### config.mk
export PLATFORM = ihp-sg13g2
export DESIGN_NAME = ahb_apb_bridge_mc
export DESIGN_NICKNAME = d
export VERILOG_FILES = /design/src/rtl/ahb_apb_pkg.sv /design/src/rtl/apb_strb_gen.sv /design/src/rtl/ahb_apb_bridge_mc.sv
export SDC_FILE = /design/constraint.sdc
export NUM_CORES = 1
export LEC_CHECK = 0
export BUFFER_PORTS_ARGS = -buffer_cell sg13g2_buf_1
export CAP_MARGIN = 0
export CORE_MARGIN = 25
export CORE_UTILIZATION = 40
export DETAILED_ROUTE_END_ITERATION = 16
export PLACE_DENSITY_LB_ADDON = 0.25
export SLEW_MARGIN = 20
export SYNTH_ARGS = -nofsm -noshare
export SYNTH_HDL_FRONTEND = slang
export SYNTH_HIERARCHICAL = 1
export SYNTH_SLANG_ARGS = --single-unit
### constraint.sdc
create_clock -name clock -period 1.5 [get_ports clock]
set_input_delay 0.075 -clock clock [delete_from_list [all_inputs] [get_ports clock]]
set_output_delay 0.075 -clock clock [all_outputs]
set_load 0.01 [all_outputs]
### src/rtl/ahb_apb_pkg.sv
// ahb_apb_pkg: AHB/APB encodings, bridge FSM states and the transfer size/alignment check
package ahb_apb_pkg;
    typedef enum logic [1:0] {TR_IDLE = 2'b00, TR_BUSY = 2'b01, TR_NONSEQ = 2'b10, TR_SEQ = 2'b11} htrans_t;
    localparam logic [1:0] HRESP_OKAY  = 2'b00;
    localparam logic [1:0] HRESP_ERROR = 2'b01;
    typedef enum logic [2:0] {ST_IDLE, ST_WLATCH, ST_SETUP, ST_ACCESS, ST_ERR1, ST_ERR2} bridge_state_t;
    function automatic logic size_ok(input logic [2:0] hsize, input logic [2:0] addr_lsbs, input int data_width);
        int nbytes;
        nbytes = 1 << hsize;
        return (nbytes <= data_width / 8) && ((int'(addr_lsbs) & (nbytes - 1)) == 0);
    endfunction
endpackage

### src/rtl/apb_strb_gen.sv
// apb_strb_gen: byte strobes and size/alignment legality from HSIZE and the low address bits
module apb_strb_gen import ahb_apb_pkg::*; #(
    parameter int DATA_WIDTH = 32
) (
    input  logic [2:0]                       hsize_i,
    input  logic [$clog2(DATA_WIDTH/8)-1:0]  addr_i,
    input  logic                             write_i,
    output logic [DATA_WIDTH/8-1:0]          strb_o,
    output logic                             ok_o
);
    always_comb begin
        ok_o = size_ok(hsize_i, 3'(addr_i), DATA_WIDTH);
        strb_o = '0;
        for (int i = 0; i < DATA_WIDTH / 8; i++)
            strb_o[i] = write_i && ok_o && i >= int'(addr_i) && i < int'(addr_i) + (1 << hsize_i);
    end
endmodule

### src/rtl/ahb_apb_bridge_mc.sv
// ahb_apb_bridge_mc: multi-slave AHB-Lite to APB4 bridge with strobes, error responses and PREADY watchdog
module ahb_apb_bridge_mc import ahb_apb_pkg::*; #(
    parameter int ADDR_WIDTH = 32,
    parameter int DATA_WIDTH = 32,
    parameter int NSLV       = 4,
    parameter int SEL_LSB    = 12,
    parameter int TIMEOUT    = 256
) (
    input  logic                    clock,
    input  logic                    HRESETn,
    input  logic                    HSELAPBif,
    input  logic                    HREADYin,
    input  logic [ADDR_WIDTH-1:0]   HADDR,
    input  logic                    HWRITE,
    input  logic [1:0]              HTRANS,
    input  logic [2:0]              HSIZE,
    input  logic [2:0]              HBURST,
    input  logic [DATA_WIDTH-1:0]   HWDATA,
    output logic [DATA_WIDTH-1:0]   HRDATA,
    output logic [1:0]              HRESP,
    output logic                    HREADYout,
    output logic [ADDR_WIDTH-1:0]   PADDR,
    output logic [DATA_WIDTH-1:0]   PWDATA,
    output logic [DATA_WIDTH/8-1:0] PSTRB,
    output logic                    PWRITE,
    output logic                    PENABLE,
    output logic [NSLV-1:0]         PSEL,
    input  logic [DATA_WIDTH-1:0]   PRDATA,
    input  logic                    PREADY,
    input  logic                    PSLVERR
);
    localparam int SW   = DATA_WIDTH / 8;
    localparam int LW   = $clog2(SW);
    localparam int IW   = NSLV > 1 ? $clog2(NSLV) : 1;
    localparam int CW   = TIMEOUT > 1 ? $clog2(TIMEOUT) : 1;
    localparam int TMAX = TIMEOUT > 0 ? TIMEOUT - 1 : 0;

    bridge_state_t         state_q, state_d;
    logic [ADDR_WIDTH-1:0] addr_q;
    logic                  write_q;
    logic [SW-1:0]         strb_q, strb_c;
    logic [IW-1:0]         idx_q, idx_c;
    logic [DATA_WIDTH-1:0] pwdata_q;
    logic [CW-1:0]         cnt_q, cnt_d;
    logic                  valid, size_ok_c, mapped, done, expire, cap_win, cap, unused;

    assign unused  = ^HBURST;
    assign idx_c   = HADDR[SEL_LSB +: IW];
    assign mapped  = {1'b0, idx_c} < (IW+1)'(NSLV);
    assign valid   = HSELAPBif && HREADYin && (HTRANS == TR_NONSEQ || HTRANS == TR_SEQ);
    assign done    = state_q == ST_ACCESS && PREADY && !PSLVERR;
    assign expire  = TIMEOUT != 0 && state_q == ST_ACCESS && !PREADY && cnt_q == CW'(TMAX);
    assign cap_win = state_q == ST_IDLE || state_q == ST_ERR2 || done;
    assign cap     = valid && cap_win;

    apb_strb_gen #(.DATA_WIDTH(DATA_WIDTH)) u_strb (
        .hsize_i (HSIZE),
        .addr_i  (HADDR[LW-1:0]),
        .write_i (HWRITE),
        .strb_o  (strb_c),
        .ok_o    (size_ok_c)
    );

    always_comb begin
        state_d = state_q;
        cnt_d = '0;
        case (state_q)
            ST_IDLE, ST_ERR2: state_d = ST_IDLE;
            ST_WLATCH:        state_d = ST_SETUP;
            ST_SETUP:         state_d = ST_ACCESS;
            ST_ACCESS: begin
                state_d = PREADY ? (PSLVERR ? ST_ERR1 : ST_IDLE) : (expire ? ST_ERR1 : ST_ACCESS);
                cnt_d = (PREADY || expire) ? '0 : cnt_q + 1'b1;
            end
            ST_ERR1:          state_d = ST_ERR2;
            default:          state_d = ST_IDLE;
        endcase
        if (cap)
            state_d = !(mapped && size_ok_c) ? ST_ERR1 : HWRITE ? ST_WLATCH : ST_SETUP;
    end

    always_ff @(posedge clock or negedge HRESETn) begin
        if (!HRESETn) begin
            state_q  <= ST_IDLE;
            cnt_q    <= '0;
            addr_q   <= '0;
            write_q  <= 1'b0;
            strb_q   <= '0;
            idx_q    <= '0;
            pwdata_q <= '0;
        end else begin
            state_q <= state_d;
            cnt_q   <= cnt_d;
            if (cap) begin
                addr_q  <= HADDR;
                write_q <= HWRITE;
                strb_q  <= strb_c;
                idx_q   <= idx_c;
            end
            if (state_q == ST_WLATCH)
                pwdata_q <= HWDATA;
        end
    end

    assign HREADYout = cap_win;
    assign HRESP     = (state_q == ST_ERR1 || state_q == ST_ERR2) ? HRESP_ERROR : HRESP_OKAY;
    assign HRDATA    = (done && !write_q) ? PRDATA : '0;
    assign PENABLE   = state_q == ST_ACCESS;
    assign PSEL      = (state_q == ST_SETUP || state_q == ST_ACCESS) ? (NSLV'(1) << idx_q) : '0;
    assign PADDR     = addr_q;
    assign PWRITE    = write_q;
    assign PSTRB     = strb_q;
    assign PWDATA    = pwdata_q;
endmodule

==> results of run 1 <==
==> cell usage in the layout (no fill, tap or decap), drive strengths merged <==
cell type,count
xnor2,3
nand2,5
a22oi,1
nor2b,3
o21ai,7
xor2,6
a221oi,1
or2,1
and4,3
a21oi,7
nor3,4
tielo,1
nor4,2
nor2,16
buf,271
dfrbpq,80
mux2,70
dlygate4sd3,68
nand3b,1
nand3,5
inv,8
and2,34
or4,1
nand2b,5
nand4,1
==> cells by family (layout without fill, tap and decap cells) <==
logic type / Yosys count / after routing / share of synthesized area (%)
simple gates: 81 / 81 / 11.6
other cells: 1 / 1 / 0.113
mux: 70 / 70 / 19.7
buf+inv: 21 / 347 / 3.43
flops: 80 / 80 / 60.8
xor+xnor: 9 / 9 / 2.03
compound gates: 16 / 16 / 2.36
==> power groups by stage <==
stage | registers (mW) | logic (mW) | clock network (mW)
detailed placement | 4.54 | 2.07 | 0
CTS | 4.52 | 2.20 | 1.35
finish | 4.52 | 2.18 | 1.32
global placement | 4.51 | 2.07 | 0
floorplan | 4.66 | 0.996 | 0
global route | 4.61 | 2.38 | 1.43
==> per-stage QoR <==
stage          setup WS (ns)  area, um^2  hold WS [ns]
5_1_grt               0.0151        9640         0.106
3_3_place_gp           0.240        8080         0.264
3_5_place_dp           0.231        8080         0.264
2_1_floorplan          0.507        6450         0.172
6_report               0.119        9640        0.0858
4_1_cts               0.0354        9580       0.00132
==> flip-flops by register name, indices dropped and copies added (netlist names) <==
register,count
state_q,3
PADDR,32
PSTRB,4
PWDATA,32
cnt_q,8
PWRITE,1
==> layer usage <==
metal | up-vias | global-route usage [%]
Metal1 | 1679 | -
Metal3 | 22 | 10.4
Metal5 | - | 0
Metal2 | 1422 | 21.9
Metal4 | 0 | 0
==> worst min-delay path by stage <==
stage / endpoint / cells past startpoint / slack [ns]
after detailed placement: PWDATA[20]$_DFFE_PN0P_ / 2 / 0.26
after floorplan: PADDR[0]$_DFFE_PN0P_ / 0 / 0.17
after global routing: cnt_q[6]$_DFF_PN0_ / 4 / 0.11
after CTS: PADDR[1]$_DFFE_PN0P_ / 2 / 0.001
after global placement: PWDATA[4]$_DFFE_PN0P_ / 2 / 0.26
final: cnt_q[5]$_DFF_PN0_ / 4 / 0.09
==> area by class of cell <==
| class | instances | area, um^2 |
|---|---|---|
| fillers | 767 | 6100 |
| flip-flops and latches | 80 | 3920 |
| clock buffers | 17 | 392 |
| tie cells | 1 | 7.26 |
| repair buffers | 322 | 2980 |
| inverters | 8 | 43.5 |
| multi-input cells | 176 | 2300 |
==> repair_timing <==
item | CTS | global route
hold buffers | 66 | 2
setup buffers | 3 | 4
setup endpoints to repair | 10 | 25
gates resized for setup | 2 | 3
endpoints found under the hold margin | 66 | 2
pin swaps | 2 | 2
==> worst reg2reg max path, delay by kind of cell (launching register included) <==
kind / cells / stage delay [ns]
AOI/OAI and AO/OA: 2 / 0.24
buffers and inverters: 3 / 0.48
DFF: 1 / 0.23
muxes: 1 / 0.18
==> qor.yml, run 1 <==
gp_congestion: 0.578
critPathMaxStageDelay_ns: 0.23
drv_fanout: 1
drt-vias-per-instance: 5.17
row_count: 33
critPathRequiredTime_ns: 1.42
hold_viol: 0
via_count: 3123
fmax_mhz: 724
rr_worst_depth: 6
routed-wl-metal4_um: 199
grt_max_degree: 17
diodes: 0
grt_overflow: 0
tightest_slew_ns: 0.240
taps: 0
period_minus_slack_ns: 1.38
critPathBufInv: 3
ys_top_cells_by_count: "dfrbpq_1, mux2_1, and2_1, nor2_1, inv_1"
startpoint_type: "flip-flop"
wl_metal2_um: 11200
yosysUniqueCellTypes: 30
p_sw_share_pct: 23.4
pwr-share-comb_pct: 27.1
initial_core_util_pct: 41.0
ios: 220
cts_buffers: 17
dp_hpwl_um: 14200
r2r_setup_slack_ns: 0.26
core_area_um2: 15700
internal_power_mw: 6.15
insertion_delay_ns: 0.33
antenna_found_initial: 0
drt_iter0_drc: 122
crit_chain: "nand3b_1 -> nor4_2 -> buf_2 -> buf_2 -> and2_1 -> buf_1"
max-slew-margin-rel_pct: 90.4
worst-path-stages: 6
worst_path_max_delay_cell: "dfrbpq_1"
cts_htree_levels: 4
min_period_over_period_pct: 92.0
routedWlPerCell_um: 29.8
synth_area_um2: 6450
synthTopCellsByArea: "dfrbpq_1, mux2_1, and2_1"
tns_ns: 0
crit_top_cell: "buf_2"
yosys_warnings: 4
dp.cells: 512
p_seq_share_pct: 56.4
crit_path_start: "state_q[2]$_DFF_PN0_"
die_area_um2: 31300
ir_drop_mv: 16.0
metal3_length_um: 6580
first_global_vias: 3346
top_layer_used: "Metal4"
synthesis.instances: 278
p_switching_mw: 1.87
slew_viol_final: 0
drive_above_1_share_pct: 5.13
yosys.area.top_type: "dfrbpq_1"
tritoncts: "built"
synth-seq-cells: 80
synth_top_area_share_pct: 60.8
p_leak_nw: 461
layout.nets: 717
critPathCaptureType: "output port"
clk_pin_slew_ns: 0.03
hold_path_class: "in -> reg"
critical_path.top_delay_family: "simple AND/OR/NAND/NOR gates"
synth.avg_cell_area_um2: 23.2
grt_use_total_pct: 7.74
p_clk_share_pct: 16.5
synth_ff_type: "dfrbpq_1"
setup_violations: 0
utilization_pct: 61.2
rsz0062_at_grt: "false"
status: "finished with violations"
cts_sinks: 80
die_w_um: 177
area_growth_pct: 49.5
layout.cells.non_filler: 604
hp-start: "PREADY"
cp_max_fo: 8
cts.root.buffer_cell: "buf_4"
reg2reg_to: "PADDR[11]$_DFFE_PN0P_"
report.power.total_mw: 8.02
portBuffers: 214
power_density_nw_per_um2: 832
drt-total-wl_um: 18000
syn_nets: 389
antenna_left: 0
die_h_um: 177
ys_seq_area_share_pct: 60.8
clock_skew_ns: 0.00665
synth.most_common_cell: "dfrbpq_1"
r2r_start: "state_q[2]$_DFF_PN0_"
violations: "fanout limit"
path_class: "reg -> out"
first_pass_iters: 4
maxCapViolations: 0
grt_pass1_wl_um: 26200
crit_end: "HRDATA[29]"
drc: 0
cp.arrival_ns: 1.31
clockBufferDepth: 2
(Power assumes the default switching activity.)
==> run 2: changes to the inputs <==
RECOVER_POWER = 25   (was default)
==> qor.yml, run 2 (synthesis gave the netlist of run 1 again) <==
cts_sinks: 80  # unchanged
grt_use_total_pct: 7.74  # unchanged
nFillCells: 768  # was 767
final_common_cell: "buf_1"  # unchanged
path_class: "reg -> out"  # unchanged
regArea_um2: 3920  # unchanged
wl_metal2_um: 11300  # was 11200 um
layout.cells.non_filler: 604  # unchanged
drc: 0  # unchanged
routed-wl-metal4_um: 141  # was 199 um
clk_pin_slew_ns: 0.03  # about the same
startpoint_type: "flip-flop"  # unchanged
place_ws_ns: 0.231  # unchanged
ir_drop_mv: 16.0  # about the same
critPathRequiredTime_ns: 1.42  # about the same
tightest_slew_ns: 0.248  # was 0.240 ns
rsz0062_at_grt: "false"  # unchanged
cts.root.buffer_cell: "buf_4"  # unchanged
max-slew-margin-rel_pct: 90.1  # was 90.4%
drv_fanout: 1  # unchanged
cts_htree_levels: 4  # unchanged
tritoncts: "built"  # unchanged
fmax_mhz: 724  # about the same
cts_buffers: 17  # unchanged
hold_path_class: "in -> reg"  # unchanged
min_period_over_period_pct: 92.0  # about the same
first_pass_iters: 4  # unchanged
maxCapViolations: 0  # unchanged
routedWlPerCell_um: 29.8  # about the same
area_growth_pct: 49.4  # was 49.5%
drt-vias-per-instance: 5.17  # about the same
core_area_um2: 15700  # unchanged
setup_violations: 0  # unchanged
drive_above_1_share_pct: 4.97  # was 5.13%
antenna_left: 0  # unchanged
power_density_nw_per_um2: 832  # about the same
critPathCaptureType: "output port"  # unchanged
metal3_length_um: 6590  # was 6580 um
cp_max_fo: 8  # unchanged
portBuffers: 214  # unchanged
dp.cells: 512  # unchanged
cp.arrival_ns: 1.31  # about the same
taps: 0  # unchanged
grt_pass1_wl_um: 26200  # unchanged
first_global_vias: 3346  # unchanged
status: "finished with violations"  # unchanged
grt_overflow: 0  # unchanged
multi_input_area_um2: 2300  # unchanged
die_w_um: 177  # unchanged
period_minus_slack_ns: 1.38  # about the same
slew_viol_final: 0  # unchanged
drt-total-wl_um: 18000  # about the same
gp_congestion: 0.578  # unchanged
layout_common_cells: "buf_1, dfrbpq_1, mux2_1"  # unchanged
die_area_um2: 31300  # unchanged
drt_iter0_drc: 118  # was 122
r2r_setup_slack_ns: 0.26  # about the same
utilization_pct: 61.2  # about the same
hold_viol: 0  # unchanged
layout.nets: 717  # unchanged
ios: 220  # unchanged
diodes: 0  # unchanged
tns_ns: 0  # unchanged
grt_max_degree: 17  # unchanged
clock_skew_ns: 0.00577  # was 0.00665 ns
initial_core_util_pct: 41.0  # unchanged
die_h_um: 177  # unchanged
p_leak_nw: 461  # about the same
antenna_found_initial: 0  # unchanged
clockBufferDepth: 2  # unchanged
insertion_delay_ns: 0.33  # about the same
violations: "fanout limit"  # unchanged
setup_ws_ns: 0.119  # about the same
via_count: 3124  # was 3123
row_count: 33  # unchanged
dp_hpwl_um: 14200  # unchanged
-- run 2: path summary, 6_finish.rpt --
path	startpoint	end	cells after the start
worst min register to register	PADDR[10]$_DFFE_PN0P_	PADDR[10]$_DFFE_PN0P_	1
worst min-delay path	PREADY	cnt_q[5]$_DFF_PN0_	4
worst max register to register	state_q[2]$_DFF_PN0_	PADDR[11]$_DFFE_PN0P_	6
max in group asynchronous	HRESETn	cnt_q[1]$_DFF_PN0_	4
min in group asynchronous	HRESETn	PWDATA[25]$_DFFE_PN0P_	2
worst max-delay path	state_q[2]$_DFF_PN0_	HRDATA[29]	6
-- run 2: stage by stage --
step                      cell area [um^2]  power, mW  hold WS [ns]
after CTS                             9580       8.06       0.00132
after global routing                  9640       8.42         0.106
after detailed placement              8080       6.61         0.264
after floorplan                       6450       5.66         0.172
final                                 9640       8.02        0.0860
after global placement                8080       6.58         0.264
-- run 2: final cells by class --
class / instances / share of cell area [%]
Sequential cell: 80 / 40.7
Clock buffer: 17 / 4.07
Inverter: 8 / 0.452
Timing Repair Buffer: 322 / 30.8
Tie cell: 1 / 0.0753
Multi-Input combinational cell: 176 / 23.9
-- run 2: repair_timing --
action / CTS / global route
setup buffers: 3 / 4
resized for setup: 2 / 3
hold buffers: 66 / 2
cloned: 0 / 0
pin swaps: 2 / 2
endpoints found under the hold margin: 66 / 2
endpoints found under the setup margin: 10 / 25
-- run 2: metal layers --
layer   up-vias  share of wire [%]  GRT usage [%]
Metal1     1679                  -              -
Metal2     1429                 63           21.9
Metal3       16                 37           10.4
Metal4        0               0.78              0
Metal5        -                  0              0
-- run 2: power by group --
part	internal [mW]	switching, mW
Clock	0.802	0.519
Sequential	4.18	0.342
Combinational	1.17	1.01
-- run 2: worst max-delay path, cell delays in order, from the launching register on --
cell      delay [ns]
dfrbpq_1        0.23
nand3b_1        0.16
nor4_2          0.14
buf_2           0.13
buf_2           0.11
and2_1          0.10
buf_1           0.11
